$ cat config.mk
export PLATFORM = ihp-sg13g2
export DESIGN_NAME = spi_target_flat
export DESIGN_NICKNAME = d
export VERILOG_FILES = /design/src/rtl/spi_target_if.sv /design/src/rtl/spi_target.sv /design/src/flat_wrapper.sv
export SDC_FILE = /design/constraint.sdc
export NUM_CORES = 1
export LEC_CHECK = 0
export ABC_AREA = 1
export BUFFER_PORTS_ARGS = -buffer_cell sg13g2_buf_2
export CAP_MARGIN = 30
export CORE_ASPECT_RATIO = 0.9
export CORE_MARGIN = 18
export CORE_UTILIZATION = 56
export CTS_CLUSTER_DIAMETER = 30
export DETAILED_ROUTE_END_ITERATION = 12
export PLACE_DENSITY = 0.81
export REMOVE_ABC_BUFFERS = 1
export SLEW_MARGIN = 20
export SYNTH_ARGS = -nofsm -noshare
export SYNTH_HDL_FRONTEND = slang
export SYNTH_SLANG_ARGS = --single-unit
$ cat constraint.sdc
create_clock -name clk -period 1.7 [get_ports clk]
set_clock_uncertainty 0.1 [all_clocks]
set_input_delay 0.17 -clock clk [delete_from_list [all_inputs] [get_ports clk]]
set_output_delay 0.17 -clock clk [all_outputs]
set_load 0.1 [all_outputs]
$ cat src/rtl/spi_target_if.sv
// rtl/spi_target_if.sv - SPI pin and local register port bundle for spi_target
interface spi_target_if #(
    parameter int ADDR_W = 7
);
    logic              spi_cs_n;
    logic              spi_sck;
    logic              spi_mosi;
    logic              spi_miso;
    logic              spi_miso_oe;
    logic [ADDR_W-1:0] reg_addr;
    logic [7:0]        reg_wdata;
    logic              reg_we;
    logic              reg_re;
    logic [7:0]        reg_rdata;
    logic              busy;

    // Environment side: SPI master pins plus the register file answering reads
    modport master (
        output spi_cs_n, spi_sck, spi_mosi, reg_rdata,
        input  spi_miso, spi_miso_oe, reg_addr, reg_wdata, reg_we, reg_re, busy
    );

    // Target side: the spi_target block itself
    modport slave (
        input  spi_cs_n, spi_sck, spi_mosi, reg_rdata,
        output spi_miso, spi_miso_oe, reg_addr, reg_wdata, reg_we, reg_re, busy
    );
endinterface

$ cat src/rtl/spi_target.sv
// rtl/spi_target.sv - SPI mode-0 target bridging to a local register port (option: SPI_TARGET_STATUS_EN)
module spi_target #(
    parameter int ADDR_W  = 7,
    parameter int SYNC_FF = 2
) (
    input  logic        clk,
    input  logic        rst_n,
    spi_target_if.slave bus
);

    typedef enum logic [1:0] {
        ST_IDLE = 2'd0,
        ST_CMD  = 2'd1,
        ST_WR   = 2'd2,
        ST_RD   = 2'd3
    } state_t;

    logic [SYNC_FF-1:0] cs_sync_q;
    logic [SYNC_FF-1:0] sck_sync_q;
    logic [SYNC_FF-1:0] mosi_sync_q;

    state_t            state_q;
    logic              cs_prev_q;
    logic              sck_prev_q;
    logic [2:0]        bit_cnt_q;
    logic [7:0]        rx_sr_q;
    logic [7:0]        tx_sr_q;
    logic [7:0]        rd_buf_q;
    logic [ADDR_W-1:0] reg_addr_q;
    logic [7:0]        reg_wdata_q;
    logic              reg_we_q;
    logic              reg_re_q;
    logic              re_pend_q;
    logic              busy_q;
`ifdef SPI_TARGET_STATUS_EN
    logic [3:0]        xact_cnt_q;
    logic              got_byte_q;
`endif

    logic       cs_s;
    logic       sck_s;
    logic       mosi_s;
    logic       active;
    logic       cs_fall;
    logic       cs_rise;
    logic       sck_rise;
    logic       sck_fall;
    logic       byte_done;
    logic [7:0] rx_next;
    logic [7:0] status_byte;

    assign cs_s   = cs_sync_q[SYNC_FF-1];
    assign sck_s  = sck_sync_q[SYNC_FF-1];
    assign mosi_s = mosi_sync_q[SYNC_FF-1];

    // A rise of CS is still "active" for one cycle so a byte completing with it gets processed
    assign active    = (state_q != ST_IDLE);
    assign cs_fall   = cs_prev_q & ~cs_s;
    assign cs_rise   = ~cs_prev_q & cs_s;
    assign sck_rise  = active & ~sck_prev_q & sck_s;
    assign sck_fall  = active & ~cs_s & sck_prev_q & ~sck_s;
    assign rx_next   = {rx_sr_q[6:0], mosi_s};
    assign byte_done = sck_rise & (bit_cnt_q == 3'd7);

`ifdef SPI_TARGET_STATUS_EN
    assign status_byte = {4'hA, xact_cnt_q};
`else
    assign status_byte = 8'h00;
`endif

    // Pin synchronisers; CS resets low so a CS held low across reset is not seen as a fresh fall
    always_ff @(posedge clk or negedge rst_n) begin
        if (!rst_n) begin
            cs_sync_q   <= '0;
            sck_sync_q  <= '0;
            mosi_sync_q <= '0;
        end else begin
            cs_sync_q   <= {cs_sync_q[SYNC_FF-2:0], bus.spi_cs_n};
            sck_sync_q  <= {sck_sync_q[SYNC_FF-2:0], bus.spi_sck};
            mosi_sync_q <= {mosi_sync_q[SYNC_FF-2:0], bus.spi_mosi};
        end
    end

    // Transaction FSM with shift registers, register-port strobes and address stepping
    always_ff @(posedge clk or negedge rst_n) begin
        if (!rst_n) begin
            state_q     <= ST_IDLE;
            cs_prev_q   <= 1'b0;
            sck_prev_q  <= 1'b0;
            bit_cnt_q   <= 3'd0;
            rx_sr_q     <= 8'h00;
            tx_sr_q     <= 8'h00;
            rd_buf_q    <= 8'h00;
            reg_addr_q  <= '0;
            reg_wdata_q <= 8'h00;
            reg_we_q    <= 1'b0;
            reg_re_q    <= 1'b0;
            re_pend_q   <= 1'b0;
            busy_q      <= 1'b0;
`ifdef SPI_TARGET_STATUS_EN
            xact_cnt_q  <= 4'd0;
            got_byte_q  <= 1'b0;
`endif
        end else begin
            cs_prev_q  <= cs_s;
            sck_prev_q <= sck_s;
            reg_we_q   <= 1'b0;
            reg_re_q   <= 1'b0;
            re_pend_q  <= 1'b0;

            // Strobe aftermath fires regardless of CS so scheduled accesses always complete
            if (reg_we_q || reg_re_q) begin
                reg_addr_q <= reg_addr_q + ADDR_W'(1);
            end
            if (reg_re_q) begin
                rd_buf_q <= bus.reg_rdata;
            end
            if (re_pend_q) begin
                reg_re_q <= 1'b1;
            end

            if (sck_rise) begin
                rx_sr_q   <= rx_next;
                bit_cnt_q <= bit_cnt_q + 3'd1;
            end

            if (byte_done) begin
`ifdef SPI_TARGET_STATUS_EN
                got_byte_q <= 1'b1;
`endif
                case (state_q)
                    ST_CMD: begin
                        reg_addr_q <= rx_next[ADDR_W-1:0];
                        if (rx_next[7]) begin
                            state_q   <= ST_RD;
                            re_pend_q <= 1'b1;
                        end else begin
                            state_q   <= ST_WR;
                        end
                    end
                    ST_WR: begin
                        reg_we_q    <= 1'b1;
                        reg_wdata_q <= rx_next;
                    end
                    ST_RD: begin
                        reg_re_q <= 1'b1;
                    end
                    default: ;
                endcase
            end

            // MISO changes on falling SCK so it is stable for the master's rising-edge sample
            if (sck_fall) begin
                if (bit_cnt_q == 3'd0) begin
                    tx_sr_q <= (state_q == ST_RD) ? rd_buf_q : 8'h00;
                end else begin
                    tx_sr_q <= {tx_sr_q[6:0], 1'b0};
                end
            end

            if (cs_fall && (state_q == ST_IDLE)) begin
                state_q   <= ST_CMD;
                busy_q    <= 1'b1;
                bit_cnt_q <= 3'd0;
                rx_sr_q   <= 8'h00;
                tx_sr_q   <= status_byte;
`ifdef SPI_TARGET_STATUS_EN
                got_byte_q <= 1'b0;
`endif
            end

            // CS rise drops any partial byte and parks the pins
            if (cs_rise) begin
                state_q   <= ST_IDLE;
                busy_q    <= 1'b0;
                bit_cnt_q <= 3'd0;
                rx_sr_q   <= 8'h00;
                tx_sr_q   <= 8'h00;
`ifdef SPI_TARGET_STATUS_EN
                if (got_byte_q || byte_done) begin
                    xact_cnt_q <= xact_cnt_q + 4'd1;
                end
                got_byte_q <= 1'b0;
`endif
            end
        end
    end

    assign bus.spi_miso    = tx_sr_q[7];
    assign bus.spi_miso_oe = busy_q;
    assign bus.busy        = busy_q;
    assign bus.reg_addr    = reg_addr_q;
    assign bus.reg_wdata   = reg_wdata_q;
    assign bus.reg_we      = reg_we_q;
    assign bus.reg_re      = reg_re_q;

endmodule
$ cat src/flat_wrapper.sv
// flat-port wrapper written by rule: the top's interface ports become plain ports
module spi_target_flat 
#(
    parameter int ADDR_W  = 7,
    parameter int SYNC_FF = 2
)
  (clk, rst_n, bus_spi_cs_n, bus_spi_sck, bus_spi_mosi, bus_reg_rdata, bus_spi_miso, bus_spi_miso_oe, bus_reg_addr, bus_reg_wdata, bus_reg_we, bus_reg_re, bus_busy);
  spi_target_if #(.ADDR_W(ADDR_W)) bus_i ();
  input  logic clk;
  input  logic rst_n;
  input wire logic [$bits(bus_i.spi_cs_n)-1:0] bus_spi_cs_n;
  input wire logic [$bits(bus_i.spi_sck)-1:0] bus_spi_sck;
  input wire logic [$bits(bus_i.spi_mosi)-1:0] bus_spi_mosi;
  input wire logic [$bits(bus_i.reg_rdata)-1:0] bus_reg_rdata;
  output wire logic [$bits(bus_i.spi_miso)-1:0] bus_spi_miso;
  output wire logic [$bits(bus_i.spi_miso_oe)-1:0] bus_spi_miso_oe;
  output wire logic [$bits(bus_i.reg_addr)-1:0] bus_reg_addr;
  output wire logic [$bits(bus_i.reg_wdata)-1:0] bus_reg_wdata;
  output wire logic [$bits(bus_i.reg_we)-1:0] bus_reg_we;
  output wire logic [$bits(bus_i.reg_re)-1:0] bus_reg_re;
  output wire logic [$bits(bus_i.busy)-1:0] bus_busy;
  assign bus_i.spi_cs_n = bus_spi_cs_n;
  assign bus_i.spi_sck = bus_spi_sck;
  assign bus_i.spi_mosi = bus_spi_mosi;
  assign bus_i.reg_rdata = bus_reg_rdata;
  assign bus_spi_miso = bus_i.spi_miso;
  assign bus_spi_miso_oe = bus_i.spi_miso_oe;
  assign bus_reg_addr = bus_i.reg_addr;
  assign bus_reg_wdata = bus_i.reg_wdata;
  assign bus_reg_we = bus_i.reg_we;
  assign bus_reg_re = bus_i.reg_re;
  assign bus_busy = bus_i.busy;
  spi_target #(.ADDR_W(ADDR_W), .SYNC_FF(SYNC_FF)) u_core (.clk(clk), .rst_n(rst_n), .bus(bus_i));
endmodule
======== After elaboration in Yosys (flattened, before gate mapping) ========
Index checks and enable logic that the tools add are counted.
word-level totals
  register bits ........................... 55
  input port bits ......................... 13
  output and inout bits ................... 20
  word-level logic and storage cells ...... 75
cells by class
  add/sub/neg operators ................... 2
  equality and inequality tests ........... 4
  muxes and demuxes ....................... 29
  bitwise operators ....................... 12
  reductions and logical operators ........ 12
operators by type and width
  cell                   count
  $mux W7                6
  $mux W8                5
  $reduce_bool A3 Y1     4
  $mux W1                11
  $mux W3                3
  $and A1 B1 Y1          8
  $mux W2                4
  $add A7 B1 Y7 const B  1
  $eq A2 B2 Y1 const B   2
  $not A1 Y1             4
  $reduce_and A2 Y1      2
  $reduce_bool A2 Y1     2
  $add A3 B1 Y3 const B  1
  $eq A3 B3 Y1 const B   1
  $logic_not A3 Y1       1
  $eq A2 B1 Y1 const B   1
  $logic_not A2 Y1       1
  $logic_and A1 B1 Y1    1
  $logic_or A1 B1 Y1     1

======== Logic depth before layout (Yosys ltp) ========
Gate-level depths: netlist (run 1).
  depth in word-level cells ............... 7
  gate-level depth with buffers ........... 9
  depth with buffers taken out ............ 8

======== Worst setup path after synthesis (run 1) ========
Ideal clock, no wire load.
  kind .................................... flip-flop to flip-flop
  start ................................... register u_core.reg_re_q, in the netlist u_core.bus.reg_re
  end ..................................... register u_core.reg_addr_q[6], in the netlist u_core.bus.reg_addr[6]
  library setup time ...................... 119 ps
  arrival time ............................ 1421 ps
  required time ........................... 1481 ps
  slack ................................... 60 ps
  cell stages (with the launch flop) ...... 10
  path buffers ............................ 1
  clock period less this slack ............ 1640 ps
  path through ............................ dfrbpq_1 > buf_2 > nor2_1 > nor3_1 > nand3_1 > nor2b_1 > nand2_1 > nand2_1 > nand3_1 > nand2_1
on the way
  word-level cells in the longest chain between the ends .. 4
RTL lines
  element                   line               text
  start: declaration        spi_target.sv:32   logic reg_re_q;
  start signal: assignment  spi_target.sv:97   reg_re_q <= 1'b0;
  start signal: assignment  spi_target.sv:108  reg_re_q <= 1'b0;
  start signal: assignment  spi_target.sv:119  reg_re_q <= 1'b1;
  $logic_or A1 B1 Y1 (*)    spi_target.sv:112  if (reg_we_q || reg_re_q) begin
  $mux W7 (*)               spi_target.sv:112
  $mux W7                   spi_target.sv:131  case (state_q)
  $mux W7 (*)               spi_target.sv:127  if (byte_done) begin
  end signal: assignment    spi_target.sv:113  reg_addr_q <= reg_addr_q + ADDR_W'(1);
  end signal: assignment    spi_target.sv:133  reg_addr_q <= rx_next[ADDR_W-1:0];
  end: declaration          spi_target.sv:29   logic [ADDR_W-1:0] reg_addr_q;
Every way passes the cells marked *; elsewhere a longest branch is shown, timed or not.
A chain may end at the register's enable or synchronous reset.

======== Worst setup path in the final report (run 1) ========
  start ................................... register u_core.state_q[0]
  end ..................................... register u_core.tx_sr_q[0]
on the way
  word-level cells in the longest chain between the ends .. 6
  elaborated cells on any way between the ends .. 13
  classes of those cells .................. 1 x eq/ne; 5 x mux; 3 x bitwise; 4 x reduce/logical
RTL lines
  element                   line               text
  start: declaration        spi_target.sv:22   state_t state_q;
  start signal: assignment  spi_target.sv:87   state_q <= ST_IDLE;
  start signal: assignment  spi_target.sv:135  state_q <= ST_RD;
  start signal: assignment  spi_target.sv:138  state_q <= ST_WR;
  $eq A2 B2 Y1              spi_target.sv:155  tx_sr_q <= (state_q == ST_RD) ? rd_buf_q : 8'h00;
  $mux W8                   spi_target.sv:155
  $mux W8                   spi_target.sv:154  if (bit_cnt_q == 3'd0) begin
  $mux W8                   spi_target.sv:153  if (sck_fall) begin
  $mux W8                   spi_target.sv:161  if (cs_fall && (state_q == ST_IDLE)) begin
  $mux W8                   spi_target.sv:173  if (cs_rise) begin
  end signal: assignment    spi_target.sv:155
  end signal: assignment    spi_target.sv:157  tx_sr_q <= {tx_sr_q[6:0], 1'b0};
  end signal: assignment    spi_target.sv:166  tx_sr_q <= status_byte;
  end: declaration          spi_target.sv:27   logic [7:0] tx_sr_q;
Several ways; a longest one is shown, not always the timed one. The select of a mux whose other input is x is not followed.

==> impl_metrics.env, run 1 <==
export IMPL_nWellTaps=0
export IMPL_setup_viol=0
export IMPL_cts_buffers=9
export IMPL_viasPerCell=5.65
export IMPL_hp_class="in2reg"
export IMPL_grt_pass1_wl_um=10400
export IMPL_initial_core_util=0.581
export IMPL_cts_tree="done"
export IMPL_row_count=21
export IMPL_critPathTopFamily="simple AND/OR/NAND/NOR gates"
export IMPL_grt_max_degree=9
export IMPL_dp_hpwl_um=4960
export IMPL_crit_path_start_kind="register"
export IMPL_finalPower_mw=2.43
export IMPL_synth_seq_cells=55
export IMPL_antenna_left=0
export IMPL_drive_gt1_frac=0.156
export IMPL_drv_fanout=0
export IMPL_crit_required_ns=1.70
export IMPL_cpMaxStageDelayCell="dfrbpq_1"
export IMPL_cts_resized=0
export IMPL_crit_arrival_ns=1.42
export IMPL_fin_setup_tns_ns=0
export IMPL_die_y_um=118
export IMPL_period_needed_ns=1.42
export IMPL_io_buffers=32
export IMPL_clk_pin_slew_ns=0.05
export IMPL_final_cells=302
export IMPL_ir_drop_v=0.00468
export IMPL_ios=33
export IMPL_die_area_um2=14900
export IMPL_drv_slew=0
export IMPL_drc=0
export IMPL_yosysSeqAreaShare=0.647
export IMPL_synthFlopType="dfrbpq_1"
export IMPL_worstSkewPairLatency_ns=0.23
export IMPL_die_x_um=127
export IMPL_multiInputGateArea_um2=1200
export IMPL_synth_area_um2=4160
export IMPL_grt_usage=0.0637
export IMPL_nets=316
export IMPL_worst_path_largest_cell_delay_ns=0.21
export IMPL_first_pass_iters=4
export IMPL_regToRegSetupSlack_ns=0.28
export IMPL_powerDensity_nw_per_um2=500
export IMPL_yosysTopAreaCell="dfrbpq_1"
export IMPL_cts_root_buffer="buf_4"
export IMPL_path_cells="nor2_1 > inv_1 > nor3_1 > nor2_1 > nand2_1 > buf_1 > nand3_1 > o21ai_1"
export IMPL_ys_types=20
export IMPL_endpoint_kind="register"
export IMPL_max_freq_ghz=0.706
export IMPL_n_fill_cell=353
export IMPL_htree_levels=3
export IMPL_grt_pass1_vias=1760
export IMPL_core_area_um2=7160
export IMPL_status="complete, no violations"
export IMPL_path_buf_inv=2
export IMPL_yosysMostFrequentCell="dfrbpq_1"
export IMPL_n_antenna_cell=0
export IMPL_drtIter0Drc=59
export IMPL_fin_crit_sh=0.834
export IMPL_grt_remaining_overflow=0
export IMPL_cts_sinks=55
export IMPL_cap_violations=0
export IMPL_wirelength_um=6410
export IMPL_syn_inst=235
export IMPL_crit_fanout=7
export IMPL_gp_congestion=0.472
export IMPL_p_leak_nw=170
export IMPL_synth_top_area_share=0.647
export IMPL_antenna_found_initial=0
export IMPL_synth_area_leaders="dfrbpq_1, o21ai_1, inv_1"
export IMPL_critPathKind="reg2reg"
export IMPL_wl_per_cell_um=21.2
export IMPL_worst_slew_pin_transition_ns=0.263
export IMPL_synth_common_cells="dfrbpq_1, inv_1, o21ai_1"
export IMPL_vias=1707
export IMPL_critical_path_most_common_cell="nor2_1"
export IMPL_grt_setup_unrepaired="false"
export IMPL_synth_warnings=1
export IMPL_hold_violations=0
export IMPL_register_area_um2=2690
export IMPL_area_growth_pct=16.7
export IMPL_dp_cells=282
export IMPL_max_slew_margin=0.895
export IMPL_synth_avg_cell_area_um2=17.7
export IMPL_cts_path_max_buffers=2
## placed cells by master (no fill, tap or decap)
master / instances
o21ai_1: 38
nor3_1: 5
nor2_1: 19
xnor2_1: 2
dlygate4sd3_1: 10
nor3_2: 4
buf_2: 32
inv_4: 1
inv_1: 39
dfrbpq_1: 55
nor2b_1: 3
nand4_1: 1
a21oi_1: 20
a21o_1: 2
nand3b_1: 1
nand2_2: 1
nand2_1: 26
buf_1: 21
buf_4: 9
nand2b_1: 1
xor2_1: 1
nand3_1: 11
## metrics by stage
stage          hold slack (ns)   util  setup slack (ns)  cell area (um^2)
2_1_floorplan           0.0836      -           0.00852              4120
3_3_place_gp            0.0844  0.636             0.363              4560
3_5_place_dp            0.0858  0.636             0.310              4560
4_1_cts                0.00367  0.671             0.287              4810
5_1_grt                 0.0143  0.678             0.144              4860
6_report                0.0183  0.678             0.283              4860
## power breakdown
part / switching (mW) / internal (mW)
Clock: 0.249 / 0.197
Combinational: 0.125 / 0.0605
Sequential: 0.0205 / 1.78
Total: 0.395 / 2.03
## flip-flops by register name, summed over array words and instances, names as in the netlist, 2 cells and up
name / count
u_core.bit_cnt_q: 3
u_core.bus.reg_addr: 7
u_core.bus.reg_wdata: 8
u_core.cs_sync_q: 2
u_core.mosi_sync_q: 2
u_core.rd_buf_q: 8
u_core.rx_sr_q: 7
u_core.sck_sync_q: 2
u_core.state_q: 2
u_core.tx_sr_q: 8
## tightest hold or removal path: stages
cell and delay, ns:
buf_2 0.06, nand2_1 0.04, o21ai_1 0.05
## layout make-up
| cell class | instances | area share |
|---|---|---|
| clock inverters | 1 | 0.00112 |
| repair buffers | 63 | 0.125 |
| inverters | 39 | 0.0448 |
| flip-flops and latches | 55 | 0.555 |
| clock buffers | 9 | 0.0269 |
| multi-input cells | 135 | 0.248 |
## final timing paths
kind | start | to | depth (start not counted)
worst min-delay path | bus_reg_rdata[5] | u_core.rd_buf_q[5]$_DFFE_PN0P_ | 3
min in group asynchronous | rst_n | u_core.sck_sync_q[0]$_DFF_PN0_ | 1
worst min register to register | u_core.cs_sync_q[0]$_DFF_PN0_ | u_core.cs_sync_q[1]$_DFF_PN0_ | 0
worst max-delay path | u_core.state_q[0]$_DFFE_PN0P_ | u_core.tx_sr_q[0]$_DFFE_PN0P_ | 8
worst max register to register | u_core.state_q[0]$_DFFE_PN0P_ | u_core.tx_sr_q[0]$_DFFE_PN0P_ | 8
max in group asynchronous | rst_n | u_core.bus.reg_addr[1]$_DFF_PN0_ | 3
## what timing repair did
action,4_1_cts,5_1_grt
hold endpoints to repair,7,3
setup buffers,0,0
hold buffers,7,3
## routing by layer
metal   vias to the layer above  global-route usage  share of wire  routed length (um)
Metal1                      943                   -              -                   -
Metal2                      740               0.156           0.55                3560
Metal3                       24               0.104           0.43                2780
Metal4                        0                   0          0.012                  76
Metal5                        -                   0              0                   0
## logic make-up (layout without fill, tap and decap cells)
family | count (synthesis) | in the layout | synth area share
AND/OR/NAND/NOR | 72 | 72 | 0.146
AO/OA/AOI/OAI | 60 | 60 | 0.133
flip-flops | 55 | 55 | 0.647
buffers and inverters | 45 | 112 | 0.0636
XOR/XNOR | 3 | 3 | 0.0105
Note: power is estimated with default switching activity, not from simulation.
==> inputs of run 2 (changes only) <==
--- a/config.mk
+++ b/config.mk
@@ -5,7 +5,7 @@
 export SDC_FILE = /design/constraint.sdc
 export NUM_CORES = 1
 export LEC_CHECK = 0
-export ABC_AREA = 1
+export ABC_AREA = 0
 export BUFFER_PORTS_ARGS = -buffer_cell sg13g2_buf_2
 export CAP_MARGIN = 30
 export CORE_ASPECT_RATIO = 0.9
==> constraint.sdc (replaced) <==
create_clock -name clk -period 1.4 [get_ports clk]
set_clock_uncertainty 0.1 [all_clocks]
set_input_delay 0.14 -clock clk [delete_from_list [all_inputs] [get_ports clk]]
set_output_delay 0.14 -clock clk [all_outputs]
set_load 0.1 [all_outputs]
==> run 2 against run 1 <==
Net effect: count of clock-buffer cells in the layout unchanged; clock power increased by 22%; sequential power increased by 19%.
==> impl_metrics.env, run 2 <==
export IMPL_wl_metal2_um=3360
export IMPL_synth_xor_area_share=0.0337
export IMPL_regToRegSetupSlack_ns=0.15
export IMPL_grt_remaining_overflow=0
export IMPL_cts_resized=0
export IMPL_grt_pass1_vias=1730
export IMPL_nWellTaps=0
export IMPL_row_count=21
export IMPL_drive_gt1_frac=0.190
export IMPL_critPathKind="reg2reg"
export IMPL_crit_path_start_kind="register"
export IMPL_postCtsHoldBufs=11
export IMPL_dp_slack_ns=0.172
export IMPL_utilization=0.674
export IMPL_synthFlopType="dfrbpq_1"
export IMPL_drv_fanout=0
export IMPL_core_area_um2=7320
export IMPL_grt_pass1_wl_um=10600
export IMPL_cts_path_max_buffers=2
export IMPL_crit_fanout=8
export IMPL_cts_buffers=9
export IMPL_fin_setup_tns_ns=0
export IMPL_hold_violations=0
export IMPL_n_fill_cell=360
export IMPL_clk_pin_slew_ns=0.05
export IMPL_synth_compound_gate_area_share=0.0754
export IMPL_synth_common_cells="dfrbpq_1, nand2_1, mux2_1"
export IMPL_register_area_um2=2690
export IMPL_multiInputGateArea_um2=1480
export IMPL_p_leak_nw=174
export IMPL_yosysMostFrequentCell="dfrbpq_1"
export IMPL_yosysSeqAreaShare=0.626
export IMPL_n_antenna_cell=0
export IMPL_synth_area_um2=4310
export IMPL_crit_required_ns=1.41
export IMPL_syn_inst=202
export IMPL_endpoint_kind="register"
export IMPL_whs_ns=0.0373
export IMPL_drtIter0Drc=55
export IMPL_synth_warnings=1
export IMPL_htree_levels=3
export IMPL_first_pass_iters=4
export IMPL_reg2regPathDepth=5
export IMPL_grt_setup_unrepaired="false"
export IMPL_fin_crit_sh=0.892
export IMPL_hp_class="in2async"
export IMPL_antenna_found_initial=0
export IMPL_metal4WireLength_um=79
export IMPL_crit_arrival_ns=1.25
export IMPL_synth_seq_cells=55
export IMPL_drv_slew=0
export IMPL_wirelength_um=6400
export IMPL_final_cells=263
export IMPL_cts_sinks=55
export IMPL_synth_top_area_share=0.626
export IMPL_vias=1572
export IMPL_setup_ws_ns=0.152
export IMPL_synth_comb_area_leader="simple AND/OR/NAND/NOR gates"
export IMPL_dp_cells=242
export IMPL_postCtsSetupRepairBufs=0
export IMPL_cts_tree="done"
export IMPL_worstSkewPairLatency_ns=0.23
export IMPL_max_freq_ghz=0.801
export IMPL_powerDensity_nw_per_um2=578
export IMPL_synth_area_leaders="dfrbpq_1, mux2_1, nand2_1"
export IMPL_grt_max_degree=9
export IMPL_ir_drop_v=0.00277
export IMPL_antenna_left=0
export IMPL_grt_usage=0.0628
export IMPL_ios=33
export IMPL_max_slew_margin=0.864
export IMPL_worst_slew_pin_transition_ns=0.341
export IMPL_yosysTopAreaCell="dfrbpq_1"
export IMPL_synth_avg_cell_area_um2=21.3
export IMPL_status="complete, no violations"
export IMPL_mostFrequentLayoutCells="dfrbpq_1, nand2_1, buf_2"
export IMPL_die_x_um=128
export IMPL_crit_reg2reg_capture="u_core.bus.reg_addr[3]$_DFF_PN0_"
export IMPL_r2r_start="u_core.bit_cnt_q[0]$_DFFE_PN0P_"
export IMPL_viasPerCell=5.98
export IMPL_muxShareOfSynthArea=0.0800
export IMPL_ys_types=27
export IMPL_nets=277
export IMPL_die_area_um2=15300
export IMPL_dp_hpwl_um=4610
export IMPL_gp_congestion=0.470
export IMPL_initial_core_util=0.589
export IMPL_drc=0
export IMPL_period_needed_ns=1.25
export IMPL_die_y_um=119
export IMPL_io_buffers=32
export IMPL_final_common_cell="dfrbpq_1"
export IMPL_cap_violations=0
export IMPL_setup_viol=0
export IMPL_synthSimpleGateAreaFrac=0.153
export IMPL_cts_root_buffer="buf_4"
export IMPL_wl_metal3_um=2960
export IMPL_wl_per_cell_um=24.3
export IMPL_area_growth_pct=14.4
[run 2: cell types whose count changed in the layout (fill, tap and decap cells not counted), moves of 4 or more]
cell     change
inv_1       -34
o21ai_1     -30
mux2_1      +19
nor2_1      -10
nand2_1      +7
a21o_1       +6
buf_1        -6
a21oi_1      -5
xnor2_1      +4
[run 2: per-layer routing]
layer / share of wire / track usage
Metal2: 0.52 / 0.146
Metal3: 0.46 / 0.109
Metal4: 0.012 / 0
Metal5: 0 / 0
[run 2: cell families after synthesis]
family	count (synthesis)
mux	19
buf+inv	13
simple gates	73
compound gates	32
xor+xnor	10
flops	55
[run 2: worst max-delay path by stage]
stage                                         start                             endpoint  slack [ns]
floorplan               u_core.bus.reg_re$_DFF_PN0_     u_core.bus.reg_addr[6]$_DFF_PN0_       -0.09
global placement     u_core.sck_sync_q[1]$_DFF_PN0_  u_core.bus.reg_wdata[6]$_DFFE_PN0P_        0.19
detailed placement  u_core.bit_cnt_q[0]$_DFFE_PN0P_     u_core.bus.reg_addr[3]$_DFF_PN0_        0.17
CTS                  u_core.sck_sync_q[1]$_DFF_PN0_  u_core.bus.reg_wdata[0]$_DFFE_PN0P_        0.13
global route        u_core.bit_cnt_q[0]$_DFFE_PN0P_     u_core.bus.reg_addr[3]$_DFF_PN0_       0.004
finish              u_core.bit_cnt_q[0]$_DFFE_PN0P_     u_core.bus.reg_addr[3]$_DFF_PN0_        0.15
[run 2: power breakdown]
| group | internal, mW | total (mW) | switching, mW |
|---|---|---|---|
| Sequential | 2.14 | 2.15 | 0.0176 |
| Clock | 0.239 | 0.546 | 0.307 |
| Combinational | 0.0536 | 0.149 | 0.0956 |
| Total | 2.43 | 2.85 | 0.420 |
[run 2: per-stage QoR]
| step | total power [mW] | instance area (um^2) |
|---|---|---|
| floorplan | 2.25 | 4190 |
| global placement | 2.31 | 4610 |
| detailed placement | 2.31 | 4610 |
| CTS | 2.87 | 4930 |
| global route | 2.94 | 4930 |
| finish | 2.85 | 4930 |
[run 2: final cells by class]
class | count | area share
repair buffers | 60 | 0.122
clock inverters | 1 | 0.00110
inverters | 4 | 0.00442
flip-flops and latches | 55 | 0.547
multi-input cells | 134 | 0.299
clock buffers | 9 | 0.0265
[run 2: critical path: stages, from the launching register on]
cell,delay [ns]
dfrbpq_1,0.26
nand2_1,0.14
nor4_2,0.27
buf_1,0.22
nand2_1,0.09
o21ai_1,0.04
==> inputs of run 3 (changes only) <==
--- a/config.mk
+++ b/config.mk
@@ -8,12 +8,12 @@
 export ABC_AREA = 0
 export BUFFER_PORTS_ARGS = -buffer_cell sg13g2_buf_2
 export CAP_MARGIN = 30
-export CORE_ASPECT_RATIO = 0.9
+export CORE_ASPECT_RATIO = 1.2
 export CORE_MARGIN = 18
-export CORE_UTILIZATION = 56
+export CORE_UTILIZATION = 51
 export CTS_CLUSTER_DIAMETER = 30
 export DETAILED_ROUTE_END_ITERATION = 12
-export PLACE_DENSITY = 0.81
+export PLACE_DENSITY = 0.77
 export REMOVE_ABC_BUFFERS = 1
 export SLEW_MARGIN = 20
 export SYNTH_ARGS = -nofsm -noshare
==> constraint.sdc (replaced) <==
create_clock -name clk -period 1.1 [get_ports clk]
set_clock_uncertainty 0.1 [all_clocks]
set_input_delay 0.11 -clock clk [delete_from_list [all_inputs] [get_ports clk]]
set_output_delay 0.11 -clock clk [all_outputs]
set_load 0.1 [all_outputs]
==> run 3 against run 2 <==
Net effect: worst hold slack got worse by 0.017 ns; non-clock buffer count increased by 20; power increased by 29%; critical endpoint is now u_core.bus.reg_wdata[3]$_DFFE_PN0P_; largest power group unchanged.
==> impl_metrics.env, run 3 (synthesis gave the netlist of run 2 again) <==
export IMPL_status="complete, no violations"
export IMPL_finalPower_mw=3.67
export IMPL_ios=33
export IMPL_dp_cells=254
export IMPL_area_growth_pct=19.9
export IMPL_cpMaxStageDelayCell="or3_1"
export IMPL_drive_gt1_frac=0.244
export IMPL_dp_hpwl_um=4930
export IMPL_critPathKind="reg2reg"
export IMPL_hp_class="in2async"
export IMPL_wirelength_um=6750
export IMPL_p_clk_frac=0.190
export IMPL_die_x_um=120
export IMPL_powerDensity_nw_per_um2=711
export IMPL_worstSkewPairLatency_ns=0.23
export IMPL_hold_violations=0
export IMPL_pwr_share_seq=0.747
export IMPL_gp_congestion=0.462
export IMPL_whs_ns=0.0203
export IMPL_worst_slew_pin_transition_ns=0.231
export IMPL_first_pass_iters=4
export IMPL_utilization=0.629
export IMPL_clk_pin_slew_ns=0.05
export IMPL_htree_levels=3
export IMPL_power_internal_mw=3.13
export IMPL_switching_share=0.149
export IMPL_p_comb_frac=0.063
export IMPL_p_sw_uw=546
export IMPL_path_buf_inv=1
export IMPL_grt_usage=0.0617
export IMPL_row_count=26
export IMPL_nets=297
export IMPL_setup_viol=0
export IMPL_crit_required_ns=1.12
export IMPL_die_area_um2=16400
export IMPL_final_cells=283
export IMPL_cap_violations=0
export IMPL_initial_core_util=0.525
export IMPL_drtIter0Drc=100
export IMPL_grt_max_degree=9
export IMPL_grt_setup_unrepaired="true"
export IMPL_viasPerCell=5.84
export IMPL_cts_tree="done"
export IMPL_fin_crit_sh=0.964
export IMPL_max_slew_margin=0.908
export IMPL_crit_fanout=6
export IMPL_crit_arrival_ns=1.08
export IMPL_vias=1653
export IMPL_path_cells="nor2b_2 > nand4_1 > or3_1 > buf_4 > mux2_1"
export IMPL_cts_path_max_buffers=2
export IMPL_n_fill_cell=410
export IMPL_cts_buffers=9
export IMPL_final_common_cell="dfrbpq_1"
export IMPL_antenna_found_initial=0
export IMPL_max_freq_ghz=0.943
export IMPL_die_y_um=137
export IMPL_p_leak_nw=221
export IMPL_worst_path_largest_cell_delay_ns=0.19
export IMPL_drv_fanout=0
export IMPL_period_needed_ns=1.06
export IMPL_mostFrequentLayoutCells="dfrbpq_1, buf_2, nand2_1"
export IMPL_register_area_um2=2710
export IMPL_ir_drop_v=0.00757
export IMPL_drv_slew=0
export IMPL_antenna_left=0
export IMPL_multiInputGateArea_um2=1480
export IMPL_endpoint_kind="register"
export IMPL_dp_slack_ns=0.00357
export IMPL_io_buffers=32
export IMPL_crit_path_start_kind="register"
export IMPL_cts_root_buffer="buf_4"
export IMPL_setup_ws_ns=0.0399
export IMPL_core_area_um2=8210
export IMPL_wl_per_cell_um=23.9
export IMPL_n_antenna_cell=0
export IMPL_grt_pass1_wl_um=11000
export IMPL_critPathTopFamily="simple AND/OR/NAND/NOR gates"
export IMPL_drc=0
export IMPL_cts_sinks=55
export IMPL_grt_pass1_vias=1797
export IMPL_nWellTaps=0
export IMPL_grt_remaining_overflow=0
## run 3: cell type report
class                      instances  area share
clock buffer                       9      0.0253
timing repair buffer              80       0.160
clock inverter                     1     0.00105
multi-input combinational        134       0.286
inverter                           4     0.00422
sequential                        55       0.524
## run 3: path summary, 6_finish.rpt
| kind | from | to | slack (ns) | cells past startpoint |
|---|---|---|---|---|
| max in group asynchronous | rst_n | u_core.bus.reg_re$_DFF_PN0_ | 0.40 | 4 |
| max | u_core.sck_sync_q[1]$_DFF_PN0_ | u_core.bus.reg_wdata[3]$_DFFE_PN0P_ | 0.04 | 5 |
| min reg2reg | u_core.sck_sync_q[0]$_DFF_PN0_ | u_core.sck_sync_q[1]$_DFF_PN0_ | 0.10 | 0 |
| min | rst_n | u_core.bus.reg_wdata[1]$_DFFE_PN0P_ | 0.02 | 1 |
| min in group clk | u_core.sck_sync_q[0]$_DFF_PN0_ | u_core.sck_sync_q[1]$_DFF_PN0_ | 0.10 | 0 |
| max reg2reg | u_core.sck_sync_q[1]$_DFF_PN0_ | u_core.bus.reg_wdata[3]$_DFFE_PN0P_ | 0.04 | 5 |
## run 3: power groups by stage
stage | registers, mW | logic [mW] | clock network [mW]
after floorplan | 2.81 | 0.0539 | 0
after global placement | 2.78 | 0.193 | 0
after detailed placement | 2.78 | 0.197 | 0
after CTS | 2.74 | 0.221 | 0.722
after global routing | 2.74 | 0.251 | 0.789
final | 2.74 | 0.230 | 0.697
## run 3: what timing repair did
action / in CTS / in global routing
pin swaps: 1 / 6
endpoints found under the hold margin: 11 / 0
setup endpoints to repair: 5 / 32
setup buffers: 0 / 8
resized for setup: 0 / 12
hold buffers: 11 / 0
## run 3: metrics by stage
step                setup TNS, ns  cell area [um^2]
CTS                             0              5070
global route              -0.0791              5160
detailed placement              0              4750
finish                          0              5160
global placement                0              4740
floorplan                   -2.79              4190
## run 3: layer usage
metal	wire, um	vias to the layer above	track usage
Metal1	-	898	-
Metal2	3870	738	0.166
Metal3	2810	17	0.0907
Metal4	80	0	0
Metal5	0	-	0
